[config.mk]
export PLATFORM = ihp-sg13g2
export DESIGN_NAME = decode_lock_mask
export DESIGN_NICKNAME = d
export VERILOG_FILES = /design/src/rtl/decode_lock_mask.sv
export SDC_FILE = /design/constraint.sdc
export NUM_CORES = 1
export LEC_CHECK = 0
export ABC_AREA = 1
export BUFFER_PORTS_ARGS = -buffer_cell sg13g2_buf_2
export CORE_ASPECT_RATIO = 1.2
export CORE_MARGIN = 22
export CORE_UTILIZATION = 59
export CTS_CLUSTER_SIZE = 5
export DETAILED_ROUTE_END_ITERATION = 10
export PLACE_DENSITY = 0.81
export SYNTH_ARGS = -nofsm -noshare
export SYNTH_HDL_FRONTEND = slang
export SYNTH_SLANG_ARGS = --single-unit
[constraint.sdc]
create_clock -name px_clk -period 2.8 [get_ports px_clk]
set_clock_uncertainty 0.1 [all_clocks]
set_input_delay 0.14 -clock px_clk [delete_from_list [all_inputs] [get_ports px_clk]]
set_output_delay 0.14 -clock px_clk [all_outputs]
set_load 0.01 [all_outputs]
[src/rtl/decode_lock_mask.sv]
// decode_lock_mask
//   Scans a 32-bit delay-tap lock mask one bit per cycle and reports the
//   widest contiguous run of locked taps.
//   - delay_min_dout   : first tap of the run
//   - delay_max_dout   : last tap of the run
//   - delay_range_dout : number of taps in the run
//   If two runs are equally wide, the one with the lower index wins.
//   A run at bit 31 does not wrap around to bit 0.
//   If no tap is locked, all three results are 0.
//
//   Handshake:
//   - The requester raises start and holds it until done_out is seen.
//   - done_out stays high while start is held.
//   - done_out is always high for at least one cycle, even if start
//     dropped early.
//   - Results keep their last value until the next scan completes.
//
//   Build option: define DECODE_LOCK_MASK_DEBUG_EN and set DEBUG = "TRUE".
//   This attaches mark_debug probe copies of the FSM state, the scan index,
//   the latched mask and the run/best registers. Ports, timing and results
//   are identical with or without the option.

module decode_lock_mask #(
  parameter string DEBUG = "FALSE"
) (
  input  logic        px_clk,
  input  logic        px_reset,
  input  logic        start,
  input  logic [31:0] lock_mask_din,
  output logic [7:0]  delay_min_dout,
  output logic [7:0]  delay_max_dout,
  output logic [7:0]  delay_range_dout,
  output logic        done_out
);

  typedef enum logic [1:0] {
    IDLE  = 2'd0,
    SCAN  = 2'd1,
    FINAL = 2'd2,
    DONE  = 2'd3
  } state_t;

  localparam logic [4:0] LAST_IDX = 5'd31;

  // ---------------------------------------------------------------------
  // State registers
  // ---------------------------------------------------------------------
  state_t      state_reg;
  logic [31:0] mask_reg;        // snapshot of lock_mask_din taken in IDLE
  logic [4:0]  idx_reg;         // tap currently being examined
  logic [7:0]  run_start_reg;   // first tap of the run in progress
  logic [7:0]  run_len_reg;     // length of the run in progress
  logic [7:0]  best_start_reg;  // first tap of the widest closed run so far
  logic [7:0]  best_len_reg;    // length of the widest closed run so far
  logic [7:0]  min_reg;
  logic [7:0]  max_reg;
  logic [7:0]  range_reg;
  logic        done_reg;

  // ---------------------------------------------------------------------
  // Combinational helpers
  // ---------------------------------------------------------------------
  logic       cur_bit;
  logic [7:0] idx_ext;
  logic       run_beats_best;
  logic [7:0] run_start_next;
  logic [7:0] run_len_next;
  logic [7:0] best_start_next;
  logic [7:0] best_len_next;
  logic [7:0] fin_start;
  logic [7:0] fin_len;
  logic [7:0] min_next;
  logic [7:0] max_next;
  logic [7:0] range_next;

  assign cur_bit = mask_reg[idx_reg];
  assign idx_ext = {3'b000, idx_reg};

  // The comparison is strict, so an equally wide run found later never
  // displaces an earlier one. This is what makes the lowest index win ties.
  assign run_beats_best = (run_len_reg > best_len_reg);

  // Per-bit run tracking.
  //   Set bit:   extends the current run, or opens a new one here.
  //   Clear bit: closes the current run and promotes it if it is wider.
  always_comb begin
    run_start_next  = run_start_reg;
    run_len_next    = run_len_reg;
    best_start_next = best_start_reg;
    best_len_next   = best_len_reg;
    if (cur_bit) begin
      if (run_len_reg == 8'd0) begin
        run_start_next = idx_ext;
      end
      run_len_next = run_len_reg + 8'd1;
    end else begin
      if (run_beats_best) begin
        best_start_next = run_start_reg;
        best_len_next   = run_len_reg;
      end
      run_len_next = 8'd0;
    end
  end

  // Close out a run still open after bit 31, then form the result fields.
  // The zero-length guard keeps max from underflowing to 255 when no tap
  // is locked.
  always_comb begin
    fin_start  = run_beats_best ? run_start_reg : best_start_reg;
    fin_len    = run_beats_best ? run_len_reg   : best_len_reg;
    min_next   = 8'd0;
    max_next   = 8'd0;
    range_next = 8'd0;
    if (fin_len != 8'd0) begin
      min_next   = fin_start;
      max_next   = fin_start + fin_len - 8'd1;
      range_next = fin_len;
    end
  end

  // ---------------------------------------------------------------------
  // Control FSM. All outputs come straight from registers.
  //   IDLE  : latch the mask and clear the trackers.
  //   SCAN  : examine exactly 32 bits.
  //   FINAL : publish the result.
  //   DONE  : raise done_out one cycle after entry, so done_out first
  //           rises 34 edges after start is sampled. Leave only once
  //           done_out has been visible and start is low.
  // ---------------------------------------------------------------------
  always_ff @(posedge px_clk) begin
    if (px_reset) begin
      state_reg      <= IDLE;
      mask_reg       <= 32'd0;
      idx_reg        <= 5'd0;
      run_start_reg  <= 8'd0;
      run_len_reg    <= 8'd0;
      best_start_reg <= 8'd0;
      best_len_reg   <= 8'd0;
      min_reg        <= 8'd0;
      max_reg        <= 8'd0;
      range_reg      <= 8'd0;
      done_reg       <= 1'b0;
    end else begin
      case (state_reg)
        IDLE: begin
          done_reg <= 1'b0;
          if (start) begin
            mask_reg       <= lock_mask_din;
            idx_reg        <= 5'd0;
            run_start_reg  <= 8'd0;
            run_len_reg    <= 8'd0;
            best_start_reg <= 8'd0;
            best_len_reg   <= 8'd0;
            state_reg      <= SCAN;
          end
        end

        SCAN: begin
          run_start_reg  <= run_start_next;
          run_len_reg    <= run_len_next;
          best_start_reg <= best_start_next;
          best_len_reg   <= best_len_next;
          idx_reg        <= idx_reg + 5'd1;
          if (idx_reg == LAST_IDX) begin
            state_reg <= FINAL;
          end
        end

        FINAL: begin
          best_start_reg <= fin_start;
          best_len_reg   <= fin_len;
          min_reg        <= min_next;
          max_reg        <= max_next;
          range_reg      <= range_next;
          state_reg      <= DONE;
        end

        DONE: begin
          if (done_reg && !start) begin
            done_reg  <= 1'b0;
            state_reg <= IDLE;
          end else begin
            done_reg <= 1'b1;
          end
        end

        default: begin
          state_reg <= IDLE;
          done_reg  <= 1'b0;
        end
      endcase
    end
  end

  assign delay_min_dout   = min_reg;
  assign delay_max_dout   = max_reg;
  assign delay_range_dout = range_reg;
  assign done_out         = done_reg;

  // ---------------------------------------------------------------------
  // Optional on-chip debug probes
  // ---------------------------------------------------------------------
`ifdef DECODE_LOCK_MASK_DEBUG_EN
  generate
    if (DEBUG == "TRUE") begin : g_debug
      (* mark_debug = "true" *) logic [1:0]  dbg_state;
      (* mark_debug = "true" *) logic [4:0]  dbg_idx;
      (* mark_debug = "true" *) logic [31:0] dbg_mask;
      (* mark_debug = "true" *) logic [7:0]  dbg_run_start;
      (* mark_debug = "true" *) logic [7:0]  dbg_run_len;
      (* mark_debug = "true" *) logic [7:0]  dbg_best_start;
      (* mark_debug = "true" *) logic [7:0]  dbg_best_len;

      // Plain wire copies, so the probes add no extra timing.
      assign dbg_state      = state_reg;
      assign dbg_idx        = idx_reg;
      assign dbg_mask       = mask_reg;
      assign dbg_run_start  = run_start_reg;
      assign dbg_run_len    = run_len_reg;
      assign dbg_best_start = best_start_reg;
      assign dbg_best_len   = best_len_reg;
    end
  endgenerate
`else
  // Probes are compiled out. DEBUG is still consulted, so the parameter has
  // the same meaning in both builds.
  generate
    if (DEBUG == "TRUE") begin : g_debug_off
    end
  endgenerate
`endif

endmodule

==> run metrics, run 1 <==
count of cell types in the netlist 25; pin count of the biggest net entering global routing 17; total grt overflow 0; actual slew at the worst max-slew pin 0.358 ns; number of clock sinks seen by CTS 93; power density over the cells 380 nW/um^2; hold wc startpoint best_start_reg[7]; number of instances in the synthesized netlist 630; number of buffers added on ports 59; Setup TNS 0 ns; critical register-to-register path startpoint run_len_reg[6]; Critical Path Start run_len_reg[6]; CTS buffer count 17; CP max stage cell dfrbpq_1; number of violations reported at the end of detailed-routing iteration 0 275; FP Rows 35; antenna violations before repair 0; WHS 0.186 ns; placeable core region 14900 sq um; final wirelength 18300 um; gpl congestion 0.522; most used cell, CP nand2_2; slew margin rel. 0.857; category of cells accounting for the largest share of critical-path delay simple AND/OR/NAND/NOR gates; Clock Tree Root buf_4; number of max-fanout violations in the final report 1; type of origin of the critical path flop; ratio of cells with drive above 1 in the final layout 0.107; crit-path cells xnor2_1 > nand3_1 > nor2_2 > nand2_1 > nand2_2 > buf_1 > nand2_1 > o21ai_1 > xnor2_1 > xor2_1 > nand2_2 > nand2_2 > nand2_2 > nand2_2 > nand2_2 > nand2_2 > nand2_2 > nand3_1 > nand3_1 > a21oi_1; hold-critical path depth 2; length of the first detailed-routing pass in iterations 5; sequential fraction of the synthesis area 0.504; cell count after placement 787; Post-Synthesis Cell Area 9040 sq um; unrepaired setup endpoints after global routing false; clock buffer depth 2; half-perimeter wire length after placement 13700 um; Crit path largest cell delay 0.26 ns; #FFs+latches synth 93; endpoint of the lowest-slack register-to-register path delay_max_dout[7]; required time at the worst-slack endpoint 2.90 ns; overall die width 157 um; crit share post-route 0.879; Overall Global Routing Usage 0.0917; area delta synth->final 23.7%; clock period minus worst slack 2.46 ns; path type of the worst setup path flop to flop; Final nets 875; final number of setup-violating endpoints 0; clock edge transition at the registers on the reported setup and hold paths 0.04 ns; syn_area_per_cell 14.3 sq um; # diodes 0; Wirelength per Cell 21.8 um; run status complete, but fails checks; number of global-route vias before repair 4627; top fanout value on the critical path 8; # DRC 0; failing checks max-fanout violations; post-DR vias/cell 5.71; Leak Pwr 296 nW; TritonCTS clock tree done; class of the worst hold path flop to flop; total number of H-tree levels 4; setup fix buffers added after clock tree synthesis 0; Post-CTS Hold Buffers 34; critical path capture point type flop; maximum frequency from static timing analysis 406 MHz; Max-Cap Viols 0; cells on worst reg2reg path 20; Yosys warning total 1; Max VDD drop 6.89 mV; first-pass GRT wire length 29100 um; total via count in the routed design 4798; hold worst-path end best_start_reg[7]; height of the die 180 um; number of max-slew violations in the final report 0; Non-Filler Instances 841; arrival time worst endpoint 2.57 ns; Resized Gates After CTS 0; max reg flops 32; final hold violation count 0; area enclosed by the die boundary 28200 sq um; Tapcells 0; Worst-Skew Late Latency 0.34 ns; initial core utilization 0.606; R2R setup slack 0.34 ns; post-route core utilization 0.749; Crit path buffers/inverters 1; count of pins on the block boundary 60; Post-DRT Antenna Nets 0
how the worst max path moves through the flow:
stage,end,slack [ns],cells past startpoint
floorplan,delay_max_dout[7],0.76,21
global placement,delay_max_dout[7],0.54,20
detailed placement,delay_max_dout[7],0.38,20
CTS,delay_max_dout[7],0.38,20
global route,delay_max_dout[7],0.14,22
finish,delay_max_dout[7],0.34,20
area by class of cell:
type | count | area [sq um]
repair buffers | 135 | 1400
inverters | 87 | 475
fillers | 680 | 3740
clock inverters | 3 | 16.3
tie cells | 93 | 675
multi-input cells | 413 | 3670
clock buffers | 17 | 392
flip-flops and latches | 93 | 4560
layer usage:
layer / track usage / vias to the layer above / wire length [um]
Metal3: 0.118 / 181 / 6830
Metal2: 0.266 / 2144 / 10400
Metal5: 0 / - / 52
Metal1: - / 2467 / -
Metal4: 0.00167 / 6 / 994
cell usage after synthesis:
cell type | n | area, sq um
o21ai_1 | 74 | 671
dfrbpq_1 | 93 | 4560
tiehi | 1 | 7.26
nor3_1 | 12 | 109
nand3_1 | 23 | 209
xor2_1 | 6 | 87.1
nor2_2 | 1 | 10.9
inv_2 | 1 | 7.26
buf_2 | 1 | 9.07
a21oi_1 | 88 | 798
nor2b_1 | 1 | 9.07
nand2_2 | 12 | 131
inv_1 | 86 | 468
xnor2_1 | 7 | 102
a22oi_1 | 19 | 206
nor4_1 | 8 | 87.1
nor2_1 | 57 | 414
nand2_1 | 82 | 595
buf_8 | 3 | 70.8
buf_1 | 30 | 218
buf_4 | 2 | 29.0
nand2b_1 | 7 | 63.5
and2_1 | 6 | 54.4
nand3b_1 | 9 | 114
a21o_1 | 1 | 12.7
kinds of logic (layout without fill, tap and decap cells):
logic type,count (synthesis),in the layout,share of synthesized area
buffers and inverters,123,242,0.0887
AO/OA/AOI/OAI,182,182,0.187
AND/OR/NAND/NOR,218,218,0.199
XOR/XNOR,13,13,0.0209
other,1,93,0.000803
flip-flops,93,93,0.504
power by group:
group / switching [mW] / total (mW) / internal (mW)
sequential: 0.0548 / 2.06 / 2.01
combinational: 0.930 / 1.42 / 0.487
clock: 0.333 / 0.768 / 0.434
total: 1.32 / 4.25 / 2.93
per-stage QoR:
stage	power (mW)	cell area [sq um]	worst slack, ns
global route	4.47	11200	0.141
CTS	4.24	11200	0.384
finish	4.25	11200	0.339
floorplan	3.16	9710	0.763
global placement	3.40	10200	0.539
detailed placement	3.44	10200	0.382
placed cells by master, fill, tap and decap left out:
| cell type | count |
|---|---|
| a21o_1 | 1 |
| a21oi_1 | 88 |
| a22oi_1 | 19 |
| and2_1 | 6 |
| buf_1 | 42 |
| buf_2 | 59 |
| buf_4 | 1 |
| buf_8 | 16 |
| dfrbpq_1 | 93 |
| dlygate4sd3_1 | 34 |
| inv_1 | 89 |
| inv_2 | 1 |
| nand2_1 | 82 |
| nand2_2 | 12 |
| nand2b_1 | 7 |
| nand3_1 | 23 |
| nand3b_1 | 9 |
| nor2_1 | 57 |
| nor2_2 | 1 |
| nor2b_1 | 1 |
| nor3_1 | 12 |
| nor4_1 | 8 |
| o21ai_1 | 74 |
| tiehi | 93 |
| xnor2_1 | 7 |
| xor2_1 | 6 |
worst min-delay path: cells and delay by family, from the launching register on:
family                 cells  cell delay [ns]
buffers and inverters      1             0.04
flip-flops                 1             0.17
AND/OR/NAND/NOR            1             0.04
Power figures use the tool's default switching activity.
==> run 2: changes to the inputs <==
--- a/config.mk
+++ b/config.mk
@@ -9,10 +9,10 @@
 export BUFFER_PORTS_ARGS = -buffer_cell sg13g2_buf_2
 export CORE_ASPECT_RATIO = 1.2
 export CORE_MARGIN = 22
-export CORE_UTILIZATION = 59
+export CORE_UTILIZATION = 50
 export CTS_CLUSTER_SIZE = 5
 export DETAILED_ROUTE_END_ITERATION = 10
-export PLACE_DENSITY = 0.81
+export PLACE_DENSITY = 0.7
 export SYNTH_ARGS = -nofsm -noshare
 export SYNTH_HDL_FRONTEND = slang
 export SYNTH_SLANG_ARGS = --single-unit
==> run 2 against run 1 <==
  * The run still ends with max-fanout violations unresolved
  * Critical path depth is the same
  * Sequential share of layout area shrank 1.2 points
  * Sequential power is essentially flat
  * First-iteration DRC count grew 17%
  * Combinational power is essentially flat
  * Worst setup slack is essentially flat
  * Global-route usage shrank 1.0 points
  * Clock-buffer cell count is the same
==> run metrics, run 2 (synthesis gave the netlist of run 1 again) <==
run status complete, but fails checks; failing checks max-fanout violations; length of the first detailed-routing pass in iterations 5 (unchanged); first-pass GRT wire length 29900 um (+2.8%); clock period minus worst slack 2.46 ns (+0.000229 ns); total number of H-tree levels 4 (unchanged); post-route core utilization 0.656 (-0.0939); cells on worst reg2reg path 20 (unchanged); hold worst-path end state_reg[0]; arrival time worst endpoint 2.53 ns (-0.04 ns); unrepaired setup endpoints after global routing false; Crit path largest cell delay 0.26 ns (about the same); Leak Pwr 442 nW (+49%); maximum frequency from static timing analysis 406 MHz (about the same); Final nets 874 (-0.11%); Max VDD drop 12.4 mV (+80%); class of the worst hold path input port to flop; highest metal layer with signal wires Metal4; pin count of the biggest net entering global routing 17 (unchanged); Metal4 WL post-DR 1010 um (+1.3%); number of max-slew violations in the final report 0 (unchanged); half-perimeter wire length after placement 14100 um (+2.9%); post-route Metal2 wirelength 10700 um (+2.0%); R2R setup slack 0.34 ns (about the same); leading cell types in the layout, fill and taps excluded 93 x dfrbpq_1, 93 x tiehi, 89 x inv_1; fillers 907 (+33%); area enclosed by the die boundary 31900 sq um (+13%); endpoint of the lowest-slack register-to-register path delay_max_dout[6]; path type of the worst setup path flop to flop; clock edge transition at the registers on the reported setup and hold paths 0.03 ns (about the same); number of violations reported at the end of detailed-routing iteration 0 323 (+17%); post-DR vias/cell 5.58 (-2.1%); area occupied by multi-input gates 3670 sq um (unchanged); placeable core region 17600 sq um (+18%); number of clock sinks seen by CTS 93 (unchanged); Overall Global Routing Usage 0.0817 (-0.00999); Post-CTS Hold Buffers 33 (-2.9%); actual slew at the worst max-slew pin 0.360 ns (+0.00277 ns); crit-path cells xnor2_1 > nand3_1 > nor2_2 > nand2_2 > nand2_2 > nand2_2 > buf_1 > o21ai_1 > xnor2_1 > xor2_1 > nand2_2 > nand2_2 > nand2_2 > nand2_2 > nand2_2 > nand2_2 > nand2_2 > and2_1 > o21ai_1 > a21oi_1; # diodes 0 (unchanged); clock buffer depth 2 (unchanged); top fanout value on the critical path 8 (unchanged); slew margin rel. 0.856 (-0.00110); TritonCTS clock tree done; critical register-to-register path startpoint run_len_reg[6]; hold-critical path depth 3 (+1); initial core utilization 0.514 (-0.0916); power density over the cells 409 nW/um^2 (+7.6%); count of pins on the block boundary 60 (unchanged); type of origin of the critical path flop; Post-DRT Antenna Nets 0 (unchanged); final number of setup-violating endpoints 0 (unchanged); FF+latch area 4560 sq um (unchanged); antenna violations before repair 0 (unchanged); Tapcells 0 (unchanged); most used cell, CP nand2_2; Resized Gates After CTS 0 (unchanged); CTS buffer count 17 (unchanged); number of global-route vias before repair 4675 (+1.0%); Clock Tree Root buf_8; crit share post-route 0.879 (about the same); # DRC 0 (unchanged); final wirelength 18400 um (+0.40%); CP max stage cell dfrbpq_1; final hold violation count 0 (unchanged); height of the die 191 um (+6.5%); Setup TNS 0 ns (unchanged); area delta synth->final 27.5%; total grt overflow 0 (unchanged); critical path capture point type flop; required time at the worst-slack endpoint 2.87 ns (-0.03 ns); Worst-Skew Late Latency 0.30 ns (-0.04 ns); overall die width 167 um (+6.2%); ratio of cells with drive above 1 in the final layout 0.107 (+0.000127); setup fix buffers added after clock tree synthesis 0 (unchanged); hold wc startpoint start; number of buffers added on ports 59 (unchanged); number of max-fanout violations in the final report 1 (unchanged); total Metal3 wirelength after detailed routing 6740 um (-1.3%); Max-Cap Viols 0 (unchanged); total via count in the routed design 4691 (-2.2%); Wirelength per Cell 21.9 um (+0.52%); gpl congestion 0.524 (+0.25%); max reg flops 32 (unchanged); FP Rows 38 (+8.6%)
run 2: area by class of cell:
class / instances / area share
sequential: 93 / 0.395
multi-input combinational: 413 / 0.319
timing repair buffer: 134 / 0.120
clock buffer: 17 / 0.0650
tie: 93 / 0.0586
inverter: 87 / 0.0412
clock inverter: 3 / 0.00142
run 2: worst max-delay path: cells and delay by family (launching register included):
kind / cells / cell delay [ns]
AO/OA/AOI/OAI: 3 / 0.40
XOR/XNOR: 3 / 0.48
buffers and inverters: 1 / 0.17
flip-flops: 1 / 0.26
AND/OR/NAND/NOR: 13 / 0.92
run 2: worst max-delay path by stage:
| stage | from | end | slack [ns] |
|---|---|---|---|
| floorplan | run_len_reg[6] | delay_max_dout[7] | 0.76 |
| global placement | run_len_reg[6] | delay_max_dout[7] | 0.47 |
| detailed placement | run_len_reg[6] | delay_max_dout[7] | 0.41 |
| CTS | run_len_reg[6] | delay_max_dout[6] | 0.36 |
| global route | run_len_reg[6] | delay_max_dout[6] | 0.09 |
| finish | run_len_reg[6] | delay_max_dout[6] | 0.34 |
run 2: metal layers:
metal | GRT usage | vias to the layer above
Metal5 | 0 | -
Metal4 | 0.00186 | 0
Metal3 | 0.104 | 146
Metal2 | 0.238 | 2076
Metal1 | - | 2469
run 2: per-stage QoR:
| stage | cells | hold WS (ns) | power, mW | cell area (sq um) | setup slack (ns) |
|---|---|---|---|---|---|
| 2_1_floorplan | 722 | 0.140 | 3.16 | 9710 | 0.763 |
| 6_report | 840 | 0.0503 | 4.71 | 11500 | 0.339 |
| 5_1_grt | 840 | 0.0623 | 4.96 | 11500 | 0.0914 |
| 3_3_place_gp | 787 | 0.172 | 3.40 | 10200 | 0.472 |
| 3_5_place_dp | 787 | 0.172 | 3.43 | 10200 | 0.406 |
| 4_1_cts | 840 | 0.0421 | 4.73 | 11500 | 0.360 |
run 2: power breakdown:
| group | switching [mW] | internal (mW) |
|---|---|---|
| logic | 0.903 | 0.486 |
| clock network | 0.397 | 0.858 |
| registers | 0.0546 | 2.01 |
==> run 3: changes to the inputs <==
--- a/config.mk
+++ b/config.mk
@@ -13,6 +13,7 @@
 export CTS_CLUSTER_SIZE = 5
 export DETAILED_ROUTE_END_ITERATION = 10
 export PLACE_DENSITY = 0.7
+export RECOVER_POWER = 50
 export SYNTH_ARGS = -nofsm -noshare
 export SYNTH_HDL_FRONTEND = slang
 export SYNTH_SLANG_ARGS = --single-unit
==> constraint.sdc (replaced) <==
create_clock -name px_clk -period 2.8 [get_ports px_clk]
set_clock_uncertainty 0.1 [all_clocks]
set_input_delay 0.42 -clock px_clk [delete_from_list [all_inputs] [get_ports px_clk]]
set_output_delay 0.42 -clock px_clk [all_outputs]
set_load 0.01 [all_outputs]
==> run 3 against run 2 <==
  * The run still ends with max-fanout violations unresolved
  * Clock-buffer cell count unchanged
  * Hold slack improved by 0.13 ns
  * Wire length shrank 5.9%
  * Die area stayed put
  * Utilization down 3.4 points
==> run metrics, run 3 (synthesis gave the netlist of run 1 again) <==
total grt overflow 0 (unchanged); type of origin of the critical path flop; total number of H-tree levels 4 (unchanged); number of max-fanout violations in the final report 1 (unchanged); overall die width 167 um (unchanged); post-DR vias/cell 5.58 (-0.14%); run status complete, but fails checks; endpoint of the most critical setup path delay_max_dout[7]; cells on worst reg2reg path 23 (+15%); clock period minus worst slack 2.51 ns (+0.0436 ns); Max VDD drop 8.32 mV (-33%); pin count of the biggest net entering global routing 17 (unchanged); crit share post-route 0.895 (+0.0156); area delta synth->final 20.9%; endpoint of the lowest-slack register-to-register path delay_max_dout[7]; Post-CTS Hold Buffers 0 (-100%); number of clock sinks seen by CTS 93 (unchanged); Clock Tree Root buf_8; number of violations reported at the end of detailed-routing iteration 0 263 (-19%); first-pass GRT wire length 28000 um (-6.6%); CTS buffer count 17 (unchanged); final wirelength 17300 um (-5.9%); # DRC 0 (unchanged); Tapcells 0 (unchanged); arrival time worst endpoint 2.57 ns (+0.04 ns); Wirelength per Cell 21.5 um (-1.9%); gpl congestion 0.523 (-0.11%); path type of the worst setup path flop to flop; critical path capture point type flop; height of the die 191 um (unchanged); antenna violations before repair 0 (unchanged); post-route core utilization 0.622 (-0.0338); unrepaired setup endpoints after global routing false; area enclosed by the die boundary 31900 sq um (unchanged); number of global-route vias before repair 4540 (-2.9%); Resized Gates After CTS 0 (unchanged); slew margin rel. 0.845 (-0.0110); Post-DRT Antenna Nets 0 (unchanged); initial core utilization 0.514 (unchanged); Non-Filler Instances 806 (-4.0%); final hold violation count 0 (unchanged); fillers 967 (+6.6%); maximum frequency from static timing analysis 399 MHz (-1.7%); half-perimeter wire length after placement 14100 um (-0.36%); class of the worst hold path flop to flop; TritonCTS clock tree done; power density over the cells 427 nW/um^2 (+4.4%); WHS 0.179 ns (+0.128 ns); total via count in the routed design 4495 (-4.2%); Max-Cap Viols 0 (unchanged); top fanout value on the critical path 8 (unchanged); Setup TNS 0 ns (unchanged); Leak Pwr 464 nW (+5.1%); actual slew at the worst max-slew pin 0.388 ns (+0.0276 ns); max reg flops 32 (unchanged); Critical Path Start run_len_reg[3]; Final nets 840 (-3.9%); # diodes 0 (unchanged); Worst-Skew Late Latency 0.30 ns (about the same); ratio of cells with drive above 1 in the final layout 0.0794 (-0.0277); number of buffers added on ports 59 (unchanged); critical register-to-register path startpoint run_len_reg[3]; placeable core region 17600 sq um (unchanged); clock edge transition at the registers on the reported setup and hold paths 0.03 ns (about the same); leading cell types in the layout, fill and taps excluded 93 x dfrbpq_1, 93 x tiehi, 89 x inv_1; Total Power 4.66 mW (-1.0%); cell count after placement 786 (-0.13%); setup fix buffers added after clock tree synthesis 0 (unchanged); R2R setup slack 0.29 ns (-0.04 ns); clock buffer depth 2 (unchanged); failing checks max-fanout violations; count of pins on the block boundary 60 (unchanged); final number of setup-violating endpoints 0 (unchanged); length of the first detailed-routing pass in iterations 5 (unchanged); FP Rows 38 (unchanged); Overall Global Routing Usage 0.0756 (-0.00605); number of max-slew violations in the final report 0 (unchanged); required time at the worst-slack endpoint 2.86 ns (about the same)
## run 3: changes by cell type in the layout (fill, tap and decap cells not counted), sizes merged
cell | previous run | this run
buf | 118 | 117
dlygate4sd3 | 33 | 0
## run 3: worst max-delay path, cell delays in order, from the launching register on
cell      delay [ns]
dfrbpq_1        0.22
inv_2           0.07
nand2_1         0.06
nand2_1         0.05
nor2_1          0.09
o21ai_1         0.06
nor2_1          0.08
nand2_1         0.14
nand2_2         0.12
buf_1           0.18
nand2_1         0.08
o21ai_1         0.13
xnor2_1         0.19
xor2_1          0.19
nand2_2         0.09
nand2_2         0.05
nand2_2         0.05
nand2_2         0.04
nand2_2         0.05
nand2_2         0.05
nand2_2         0.06
nand3_1         0.05
nand3_1         0.09
a21oi_1         0.08
## run 3: where the power goes
part	total, mW	internal, mW	switching, mW
clock	1.25	0.857	0.390
combinational	1.35	0.450	0.900
sequential	2.07	2.01	0.0540
total	4.66	3.32	1.34
## run 3: final cells by class
| type | instances | area (sq um) | share of cell area |
|---|---|---|---|
| multi-input cells | 413 | 3670 | 0.336 |
| repair buffers | 100 | 787 | 0.0720 |
| clock buffers | 17 | 749 | 0.0686 |
| flip-flops and latches | 93 | 4560 | 0.417 |
| inverters | 87 | 475 | 0.0435 |
| tie cells | 93 | 675 | 0.0618 |
| clock inverters | 3 | 16.3 | 0.00149 |
## run 3: per-stage QoR
step / setup WS [ns] / area, sq um
2_1_floorplan: 0.763 / 9710
3_3_place_gp: 0.457 / 10200
3_5_place_dp: 0.371 / 10200
4_1_cts: 0.297 / 11000
5_1_grt: 0.0321 / 10900
6_report: 0.295 / 10900
## run 3: worst min path at each step
stage	endpoint	slack, ns	cells past startpoint	from
3_5_place_dp	best_start_reg[5]	0.17	2	best_start_reg[5]
2_1_floorplan	best_start_reg[5]	0.16	2	best_start_reg[5]
3_3_place_gp	best_start_reg[6]	0.17	2	best_start_reg[6]
4_1_cts	mask_reg[25]	0.17	3	lock_mask_din[25]
6_report	best_start_reg[5]	0.18	2	best_start_reg[5]
5_1_grt	mask_reg[25]	0.16	3	lock_mask_din[25]
## run 3: layer usage
metal   track usage  up-vias  wire length, um
Metal5            0        -                0
Metal4      0.00845        0             1040
Metal3        0.103      139             6560
Metal2        0.205     1966             9730
Metal1            -     2390                -
